===== src/rtl/qam_codeword_packer.sv =====
// qam_codeword_packer: maps 2/4-bit groups to Q1.15 QPSK/16QAM symbols and packs 16 of them into codeword0/codeword1.
// Latency: cw_valid rises the cycle after the 16th group is accepted. Backpressure: bit_ready is low while the pair waits for cw_ready.
// Build option: define QAM16_EN to honour mod_sel and bit_in[3:2]; otherwise every block is QPSK.
module qam_codeword_packer #(
    parameter int IW   = 16,
    parameter int SYMS = 8
) (
    input  logic                 clk,
    input  logic                 rst_n,
    input  logic                 mod_sel,
    input  logic [3:0]           bit_in,
    input  logic                 bit_valid,
    output logic                 bit_ready,
    output logic [0:SYMS*2*IW-1] codeword0,
    output logic [0:SYMS*2*IW-1] codeword1,
    output logic                 cw_valid,
    input  logic                 cw_ready
);
    localparam int SW = 2 * IW;

    localparam logic [1:0] FILL0 = 2'd0;
    localparam logic [1:0] FILL1 = 2'd1;
    localparam logic [1:0] OUT   = 2'd2;

    localparam logic [IW-1:0] QPSK_P = 16'h5A82;
    localparam logic [IW-1:0] QPSK_N = 16'hA57E;

    logic [1:0]    state;
    logic [2:0]    sc;
    logic          mod_q;
    logic          eff_mod;
    logic          first_grp;
    logic          last_sym;
    logic [IW-1:0] sym_i;
    logic [IW-1:0] sym_q;
    logic [SW-1:0] sym;
    logic [7:0]    sym_base;

    assign bit_ready = (state != OUT);
    assign cw_valid  = (state == OUT);
    assign first_grp = (state == FILL0) && (sc == 3'd0);
    assign last_sym  = (sc == 3'(SYMS - 1));
    assign sym_base  = {sc, 5'b00000};

`ifdef QAM16_EN
    localparam logic [IW-1:0] QAM_P1 = 16'h287A;
    localparam logic [IW-1:0] QAM_N1 = 16'hD786;
    localparam logic [IW-1:0] QAM_P3 = 16'h796E;
    localparam logic [IW-1:0] QAM_N3 = 16'h8692;

    function automatic logic [IW-1:0] qam_lvl(input logic neg, input logic big);
        logic [IW-1:0] v;
        case ({neg, big})
            2'b00:   v = QAM_P1;
            2'b01:   v = QAM_P3;
            2'b10:   v = QAM_N1;
            default: v = QAM_N3;
        endcase
        return v;
    endfunction

    // The first group of a block maps with the live mod_sel; mod_q captures it for the rest.
    assign eff_mod = first_grp ? mod_sel : mod_q;

    always_ff @(posedge clk or negedge rst_n) begin
        if (!rst_n) begin
            mod_q <= 1'b0;
        end else if (first_grp && bit_valid) begin
            mod_q <= mod_sel;
        end
    end
`else
    wire unused_in = &{1'b0, mod_sel, bit_in[3:2]};

    assign mod_q   = 1'b0;
    assign eff_mod = mod_q;
`endif

    always_comb begin
        sym_i = bit_in[0] ? QPSK_N : QPSK_P;
        sym_q = bit_in[1] ? QPSK_N : QPSK_P;
`ifdef QAM16_EN
        if (eff_mod) begin
            sym_i = qam_lvl(bit_in[0], bit_in[2]);
            sym_q = qam_lvl(bit_in[1], bit_in[3]);
        end
`else
        if (eff_mod) begin
            sym_i = QPSK_P;
            sym_q = QPSK_P;
        end
`endif
        sym = {sym_i, sym_q};
    end

    // Codewords are written in place; sc wraps from 7 to 0 on its own at the codeword boundary.
    always_ff @(posedge clk or negedge rst_n) begin
        if (!rst_n) begin
            state     <= FILL0;
            sc        <= 3'd0;
            codeword0 <= '0;
            codeword1 <= '0;
        end else begin
            case (state)
                FILL0: begin
                    if (bit_valid) begin
                        codeword0[sym_base +: SW] <= sym;
                        sc <= sc + 3'd1;
                        if (last_sym) state <= FILL1;
                    end
                end
                FILL1: begin
                    if (bit_valid) begin
                        codeword1[sym_base +: SW] <= sym;
                        sc <= sc + 3'd1;
                        if (last_sym) state <= OUT;
                    end
                end
                OUT: begin
                    if (cw_ready) begin
                        state <= FILL0;
                        sc    <= 3'd0;
                    end
                end
                default: begin
                    state <= FILL0;
                    sc    <= 3'd0;
                end
            endcase
        end
    end
endmodule


===== config.mk =====
export PLATFORM = ihp-sg13g2
export DESIGN_NAME = qam_codeword_packer
export DESIGN_NICKNAME = d
export VERILOG_FILES = /design/src/rtl/qam_codeword_packer.sv
export SDC_FILE = /design/constraint.sdc
export NUM_CORES = 1
export LEC_CHECK = 0
export BUFFER_PORTS_ARGS = -buffer_cell sg13g2_buf_2
export CORE_ASPECT_RATIO = 1.1
export CORE_MARGIN = 25
export CORE_UTILIZATION = 37
export DETAILED_ROUTE_END_ITERATION = 16
export GPL_TIMING_DRIVEN = 0
export PLACE_DENSITY = 0.79
export SLEW_MARGIN = 20
export SYNTH_ARGS = -nofsm -noshare
export SYNTH_HDL_FRONTEND = slang
export SYNTH_SLANG_ARGS = --single-unit

===== constraint.sdc =====
create_clock -name clk -period 1 [get_ports clk]
set_input_delay 0.05 -clock clk [delete_from_list [all_inputs] [get_ports clk]]
set_output_delay 0.05 -clock clk [all_outputs]
set_load 0.01 [all_outputs]

==> qor.txt, run 1 <==
Top achievable clock speed = 972.3 MHz
Routed WL = 36.47 mm
Area grow syn2layout = 65.43%
Placed Area = 0.01443 mm²
Worst-Margin Slew = 257.5 ps
FF-to-FF setup slack = -30 ps
Post-route cell area = 0.01557 mm²
Largest net degree at the start of global routing = 17
#FFs+latches synth = 85
Worst setup margin = -28.44 ps
# fillers = 1351
R2r startpoint = state[0]
CP dominant cell by count = buf_2
Hold Path Origin = bit_valid
Cells after synthesis = 667
RSZ-0062 raised after global routing = yes
GPL Wtd Cong = 0.6093
Post-layout min period = 1028 ps
Clock Power Share = 0.134
Row count = 43
Most common library cells after synthesis = buf_1, dfrbpq_1, mux2_1
Area leader, netlist = dfrbpq_1
First-pass GRT wire length = 49.82 mm
Worst R2R Path Depth = 7
CP peak stage delay = 190 ps
Max clock buf depth = 2
Syn Area/Cell = 14.12 µm²
P per Cell Area = 1691 mW/mm²
Cell Chain, Critical Path = buf_8 -> buf_16 -> nor2_2 -> buf_2 -> nand3_1 -> buf_2 -> mux2_1
DRT iter0 DRCs = 272
Seq pwr share = 0.293
Max-fanout violation count = 1
Tapcells = 0
Antenna diodes = 0
Leakage power = 0.6902 µW
MaxCap Viol Count = 0
Metal2 Wirelength = 20.21 mm
Combinational power share = 0.572
DRC = 0
Antenna-violating nets left = 0
Final hold viol count = 0
Via count of the first global-routing pass = 5324
Ranking of synthesized cells by area = dfrbpq_1, buf_1, mux2_1
Die W = 202.1 µm
Final core utilization = 0.6337
Psw = 9349 µW
Synth warn = 1
Netlist cell types = 26
Worst hold stages = 4
Total Nets Final = 1288
Root Buffer Master = buf_8
Worst path slowest cell = dfrbpq_2
Status = finished with violations
Chip height = 217.3 µm
Die Area = 0.04392 mm²
Grt total ovfl = 0
R2R Path End = codeword0[145]
Final cycle utilization of the critical path = 1.028
1st-pass router iterations = 4
Wire per inst = 28.32 µm
Max IR drop VDD = 38.03 mV
Buffers added on ports = 484
Critical Path Fanout Max = 5
Worst slew margin = 0.8973
CTS tree = built
Routed length on Metal3 = 15.82 mm
Crit. End Element = flip-flop
Detailed placer's ending HPWL = 31.29 mm
P_int = 16990 µW
Synth Flop Type = dfrbpq_1
Routed vias/inst = 4.120
DR vias = 5307
Metal4 WL post-DR = 445 µm
Final Max Slew Viols = 0
CP arrival = 1200 ps
Register area share after synthesis = 0.4423
Min-Delay Endpoint = codeword0[110]
Top cell type's share of synthesized area = 0.4423
Failing checks = fanout limit, setup timing
Hold WC Path Type = input pin to flip-flop
Worst Skew = 7.760 ps
Initial Util = 0.3831
Dpl ws = -323.8 ps
Ports = 523
Skew-Pair Late Insertion Delay = 290 ps
H-Tree Depth = 4
Share of layout cells above drive strength 1 = 0.4278
# setup viols final = 9
Post-synth design cell area = 0.009415 mm²
Most common cell in the synthesized netlist = buf_1
Critical path required time = 1170 ps
Startpoint types = flip-flop
WS Path Type = flip-flop to flip-flop
GRT Total Usage = 0.1056
Initial antenna violation count = 0
CORE AREA = 0.02458 mm²
CTS Buf Count = 17
Net Sw Frac = 0.3550
Worst-path clk slew = 30 ps
Sink Count = 85
[stage by stage]
stage	power (µW)	instances	TNS, ps	hold WS, ps
2_1_floorplan	14230	698	0	147.0
3_3_place_gp	22040	1182	-27730	271.3
3_5_place_dp	22720	1237	-19690	284.8
4_1_cts	26530	1282	-320.9	0.3177
5_1_grt	27880	1288	-1399	17.76
6_report	26340	1288	-150.9	50.11
[area by class of cell]
type | instances | area [µm²] | share of cell area
flip-flops and latches | 85 | 4173 | 0.2679
inverters | 3 | 16.33 | 0.001048
plain buffers | 454 | 3431 | 0.2203
tie cells | 32 | 232.2 | 0.01491
clock inverters | 11 | 59.88 | 0.003844
clock buffers | 17 | 749.3 | 0.04811
repair buffers | 566 | 5173 | 0.3321
multi-input cells | 120 | 1740 | 0.1117
[registers in the layout (all words and copies together) (netlist names)]
register / count
sc: 3
codeword0: 40
codeword1: 40
state: 2
[cell families after synthesis]
group                  synth area share
AND/OR/NAND/NOR                 0.05473
multiplexers                     0.1233
buffers and inverters            0.3725
XOR/XNOR                       0.003083
flip-flops                       0.4423
AO/OA/AOI/OAI                  0.003276
other                         0.0007709
[cell usage in the layout (no fill, tap or decap)]
cell             n
buf_16          18
dfrbpq_2         5
or2_1            4
nor2b_2          3
buf_2          504
nor2b_1          1
mux2_1          64
a21o_1           1
buf_8            7
and4_2           2
and3_1           2
nand3b_1         1
xnor2_1          1
dlygate4sd3_1    6
xor2_1           1
nand3_1         11
nor2_2           3
nand4_1          6
nor3_2           1
nand2_1          2
buf_4            8
tielo           32
inv_1           14
o21ai_1          2
dfrbpq_1        80
buf_1          494
nand2b_1        15
[worst max path at each step]
stage / start / end / depth (start not counted)
final: state[0] / codeword0[145] / 7
after global routing: state[0] / codeword0[16] / 7
after CTS: state[1] / codeword0[81] / 7
after detailed placement: state[1] / codeword0[81] / 7
after global placement: rst_n / codeword0[96] / 1
after floorplan: sc[1] / codeword0[224] / 4
[timing repair]
action / CTS / global route
setup buffers: 15 / 7
pin swaps: 9 / 9
gates resized for setup: 24 / 14
setup endpoints to repair: 84 / 94
hold buffers: 5 / 1
endpoints found under the hold margin: 6 / 2
[layer usage]
metal   part of all wire  GRT usage  vias up
Metal1                 -          -     2935
Metal2              0.55     0.2690     2314
Metal3              0.43     0.1645       58
Metal4             0.012          0        0
Metal5                 0          0        -
[critical path, delay by kind of cell (launching register included)]
kind	cells	cell delay (ps)
muxes	1	140
and+or+nand+nor	2	180
DFF	1	190
buffers and inverters	4	400
[power by group through the flow]
stage               Combinational, µW  Clock (µW)  Sequential [µW]
global route                    16200        3740             7930
floorplan                        6130           0             8100
finish                          15100        3540             7720
detailed placement              15000           0             7760
CTS                             15200        3600             7760
global placement                13900           0             8170
Note: power is estimated with default switching activity, not from simulation.
==> run 2: changes to the inputs <==
CTS_BUF_LIST = sg13g2_buf_4 sg13g2_buf_8   (was not set)
==> run 2 against run 1 <==
The run ends with fanout limit unresolved. Non-clock buffer count decreased by 4. Setup slack gained 43 ps. Sequential share of layout area is 0.80 points higher. First-iteration DRC count decreased by 11%. Sequential cell count unchanged. Critical path depth down 2. Core utilization decreased by 1.8 points. Clock skew fell by 4.8 ps. Clock power fell by 39%. Wire length decreased by 1.4%.
==> qor.txt, run 2 (same netlist as run 1, synthesis figures left out) <==
Row count = 43
Top achievable clock speed = 1015 MHz
Failing checks = fanout limit
CTS Buf Count = 17
Most common cell after layout, fill and taps aside = buf_2
Max-fanout violation count = 1
FF-to-FF setup slack = 10 ps
Setup_tns = 0 ps
1st-pass router iterations = 4
MaxCap Viol Count = 0
Leakage power = 0.7034 µW
Placed Area = 0.01443 mm²
Post-route cell area = 0.01512 mm²
First-pass GRT wire length = 49.39 mm
Hold buffers post-CTS = 0
Worst-path clk slew = 30 ps
Worst Skew = 2.981 ps
Largest net degree at the start of global routing = 17
Crit path from = sc[2]
CTS tree = built
GPL Wtd Cong = 0.6093
CP dominant cell by count = buf_2
Die Area = 0.04392 mm²
Hold Path Origin = bit_in[1]
Critical path required time = 1100 ps
Total Nets Final = 1284
WS Path Type = flip-flop to flip-flop
Chip height = 217.3 µm
H-Tree Depth = 4
R2r startpoint = sc[2]
Worst-Margin Slew = 262.2 ps
Routed WL = 35.97 mm
Crit. End Element = flip-flop
DRT iter0 DRCs = 241
CP arrival = 1090 ps
Antenna diodes = 0
Die W = 202.1 µm
RSZ-0062 raised after global routing = yes
Top Registers = codeword0 x40, codeword1 x40, sc x3
Detailed placer's ending HPWL = 31.29 mm
Hold WC Path Type = input pin to flip-flop
Worst slew margin = 0.8954
DRC = 0
Worst R2R Path Depth = 5
Buffers added on ports = 484
P per Cell Area = 1647 mW/mm²
Root Buffer Master = buf_8
Cell Chain, Critical Path = nor2b_2 -> buf_2 -> nand3_1 -> buf_2 -> mux2_1
Grt total ovfl = 0
Worst path slowest cell = dfrbpq_2
Min-Delay Endpoint = codeword1[16]
GRT Total Usage = 0.1045
Max clock buf depth = 2
Final hold viol count = 0
DR vias = 5270
Final cycle utilization of the critical path = 0.9852
Skew-Pair Late Insertion Delay = 230 ps
Area grow syn2layout = 60.63%
Final Max Slew Viols = 0
Max IR drop VDD = 31.09 mV
Ports = 523
Routed vias/inst = 4.104
CORE AREA = 0.02458 mm²
# fillers = 1396
# setup viols final = 0
Initial antenna violation count = 0
Initial Util = 0.3831
Share of layout cells above drive strength 1 = 0.4260
Wire per inst = 28.01 µm
Antenna-violating nets left = 0
Critical Path Fanout Max = 5
Post-layout min period = 985.2 ps
Most frequent cells in the layout = buf_2, buf_1, dfrbpq_1
Worst hold stages = 2
Via count of the first global-routing pass = 5325
CP peak stage delay = 200 ps
Tapcells = 0
Startpoint types = flip-flop
R2R Path End = codeword0[145]
Sink Count = 85
Status = finished with violations
==> run 2: cell types whose count changed in the layout (fill, tap and decap cells not counted), sizes merged <==
cell / before / now
buf: 1031 / 1033
dlygate4sd3: 6 / 0
==> run 2: worst max-delay path by stage <==
stage | endpoint | slack, ps | cells past startpoint
detailed placement | codeword0[81] | -320 | 7
global placement | codeword0[96] | -340 | 1
CTS | codeword0[81] | -60 | 7
global route | codeword0[145] | -50 | 5
floorplan | codeword0[224] | 60 | 4
finish | codeword0[145] | 10 | 5
==> run 2: report_power, final <==
part           switching [µW]  internal (µW)
logic                    7250           7780
clock network             902           1270
registers                 954           6750
==> run 2: worst max-delay path: cells and delay by family (launching register included) <==
kind | cells | cell delay, ps
buffers and inverters | 2 | 260
flip-flops | 1 | 200
multiplexers | 1 | 140
AND/OR/NAND/NOR | 2 | 260
==> run 2: layer usage <==
metal	global-route usage	routed length, µm	up-vias
Metal4	0	396	0
Metal2	0.2675	20000	2292
Metal1	-	-	2927
Metal3	0.1621	15570	51
Metal5	0	0	-
==> run 2: area by class of cell <==
cell class	instances	area, µm²	area share
multi-input cells	120	1736	0.1148
clock inverters	11	59.88	0.003959
inverters	3	16.33	0.001080
clock buffers	17	401.0	0.02651
tie cells	32	232.2	0.01536
plain buffers	454	3435	0.2271
repair buffers	562	5069	0.3352
flip-flops and latches	85	4173	0.2759
==> run 2: through the flow <==
step | power [µW] | setup WS, ps | instances | hold slack (ps) | util
2_1_floorplan | 14230 | 56.26 | 698 | 147.0 | -
3_3_place_gp | 22040 | -336.6 | 1182 | 271.3 | 0.5709
3_5_place_dp | 22720 | -323.8 | 1237 | 284.8 | 0.5872
4_1_cts | 25160 | -58.06 | 1280 | 54.71 | 0.6147
5_1_grt | 26450 | -47.05 | 1284 | 64.11 | 0.6154
6_report | 24910 | 14.80 | 1284 | 84.24 | 0.6154
==> run 2: timing repair <==
action / in CTS / in global routing
setup endpoints to repair: 92 / 79
pin swaps: 10 / 9
setup buffers: 18 / 7
gates cloned: 0 / 0
gates resized for setup: 24 / 13
==> run 3: changes to the inputs <==
==> constraint.sdc (replaced) <==
create_clock -name clk -period 1 [get_ports clk]
set_input_delay 0 -clock clk [delete_from_list [all_inputs] [get_ports clk]]
set_output_delay 0 -clock clk [all_outputs]
set_load 0.01 [all_outputs]
==> run 3 against run 2 <==
The run still ends with fanout limit unresolved. Register-to-register slack about the same. Critical path depth unchanged. Combinational power about the same. Maximum frequency about the same. Sequential cell count unchanged. Total power about the same. Core utilization about the same. Global-route usage unchanged. Via count about the same. Highest routed layer unchanged.
==> qor.txt, run 3 (same netlist as run 1, synthesis figures left out) <==
Final cycle utilization of the critical path = 0.9843
Tapcells = 0
CP arrival = 1090 ps
Setup_tns = 0 ps
GRT Total Usage = 0.1045
R2r startpoint = sc[0]
Startpoint types = flip-flop
DR vias = 5267
FF-to-FF setup slack = 20 ps
CTS Buf Count = 17
Cell Chain, Critical Path = buf_8 -> nand4_1 -> nor3_2 -> buf_8 -> mux2_1
Largest net degree at the start of global routing = 17
Worst Skew = 2.947 ps
Top Registers = codeword0 x40, codeword1 x40, sc x3
Worst path slowest cell = dfrbpq_2
RSZ-0062 raised after global routing = yes
Row count = 43
# setup viols final = 0
Post-route cell area = 0.01512 mm²
Most frequent cells in the layout = buf_1, buf_2, dfrbpq_1
Final Max Slew Viols = 0
Worst hold stages = 2
Ports = 523
DRT iter0 DRCs = 229
Area grow syn2layout = 60.59%
Skew-Pair Late Insertion Delay = 230 ps
Hold WC Path Type = input pin to flip-flop
Placed Area = 0.01443 mm²
DRC = 0
Grt total ovfl = 0
1st-pass router iterations = 4
Die W = 202.1 µm
Buffers added on ports = 484
Routed vias/inst = 4.102
Initial antenna violation count = 0
Chip height = 217.3 µm
Max-fanout violation count = 1
Sink Count = 85
Die Area = 0.04392 mm²
Min-Delay Endpoint = codeword1[16]
CP peak stage delay = 210 ps
Root Buffer Master = buf_8
Share of layout cells above drive strength 1 = 0.4245
Worst-path clk slew = 30 ps
# fillers = 1397
MaxCap Viol Count = 0
Antenna-violating nets left = 0
Worst-Margin Slew = 275.9 ps
Status = finished with violations
Hold Path Origin = bit_in[1]
Detailed placer's ending HPWL = 31.29 mm
CTS tree = built
Critical path required time = 1100 ps
Via count of the first global-routing pass = 5325
Design Power = 24900 µW
Final hold viol count = 0
Total Nets Final = 1284
Max clock buf depth = 2
P per Cell Area = 1647 mW/mm²
GPL Wtd Cong = 0.6093
Critical Path Fanout Max = 8
Top achievable clock speed = 1016 MHz
Multi-input gate area = 0.001736 mm²
Wire per inst = 28.00 µm
Post-layout min period = 984.3 ps
Hold buffers post-CTS = 0
H-Tree Depth = 4
Sequential cell area = 0.004173 mm²
Failing checks = fanout limit
Antenna diodes = 0
CORE AREA = 0.02458 mm²
Worst slew margin = 0.8900
Leakage power = 0.7032 µW
Max IR drop VDD = 31.11 mV
Routed WL = 35.95 mm
First-pass GRT wire length = 49.39 mm
CP dominant cell by count = buf_8
R2R Path End = codeword0[241]
Initial Util = 0.3831
Worst R2R Path Depth = 5
Crit. End Element = flip-flop
WS Path Type = flip-flop to flip-flop
Most common cell after layout, fill and taps aside = buf_1
==> run 3: cell count changes in the layout (fill, tap and decap cells not counted) <==
cell and change:
buf_1 +2, buf_2 -2
==> run 3: per-stage QoR <==
stage | setup slack, ps | hold WS, ps | std cells | util
6_report | 15.75 | 34.23 | 1284 | 0.6152
5_1_grt | -47.05 | 14.11 | 1284 | 0.6152
4_1_cts | -58.06 | 4.713 | 1280 | 0.6146
3_5_place_dp | -323.8 | 253.1 | 1237 | 0.5872
3_3_place_gp | -286.6 | 221.3 | 1182 | 0.5709
2_1_floorplan | 56.26 | 97.01 | 698 | -
==> run 3: what timing repair did <==
item,CTS,global route
resized for setup,24,12
setup endpoints to repair,82,79
setup buffers,18,7
cloned,0,0
pin swaps,10,9
endpoints found under the hold margin,0,0
==> run 3: metal layers <==
metal	vias up	GRT usage	routed length, µm
Metal1	2928	-	-
Metal2	2297	0.2675	20060
Metal4	0	0	322
Metal3	42	0.1621	15570
Metal5	-	0	0
==> run 3: worst max-delay path: cells and delay by family (launching register included) <==
| family | cells | cell delay [ps] |
|---|---|---|
| buffers and inverters | 2 | 200 |
| multiplexers | 1 | 150 |
| AND/OR/NAND/NOR | 2 | 310 |
| flip-flops | 1 | 210 |
==> run 3: how the worst max path moves through the flow <==
stage,from,endpoint,slack [ps],cells past startpoint
floorplan,sc[1],codeword0[224],60,4
global placement,rst_n,codeword0[96],-290,1
detailed placement,state[1],codeword0[81],-320,7
CTS,state[1],codeword0[81],-60,7
global route,sc[2],codeword0[145],-50,5
finish,sc[0],codeword0[241],20,5
==> run 3: power breakdown <==
group	switching [µW]	internal, µW
clock network	901	1270
logic	7250	7780
registers	953	6750
==> run 3: layout make-up <==
| class | instances | area share |
|---|---|---|
| plain buffers | 454 | 0.2272 |
| clock buffers | 17 | 0.02652 |
| clock inverters | 11 | 0.003960 |
| inverters | 3 | 0.001080 |
| multi-input cells | 120 | 0.1148 |
| flip-flops and latches | 85 | 0.2760 |
| tie cells | 32 | 0.01536 |
| repair buffers | 562 | 0.3351 |
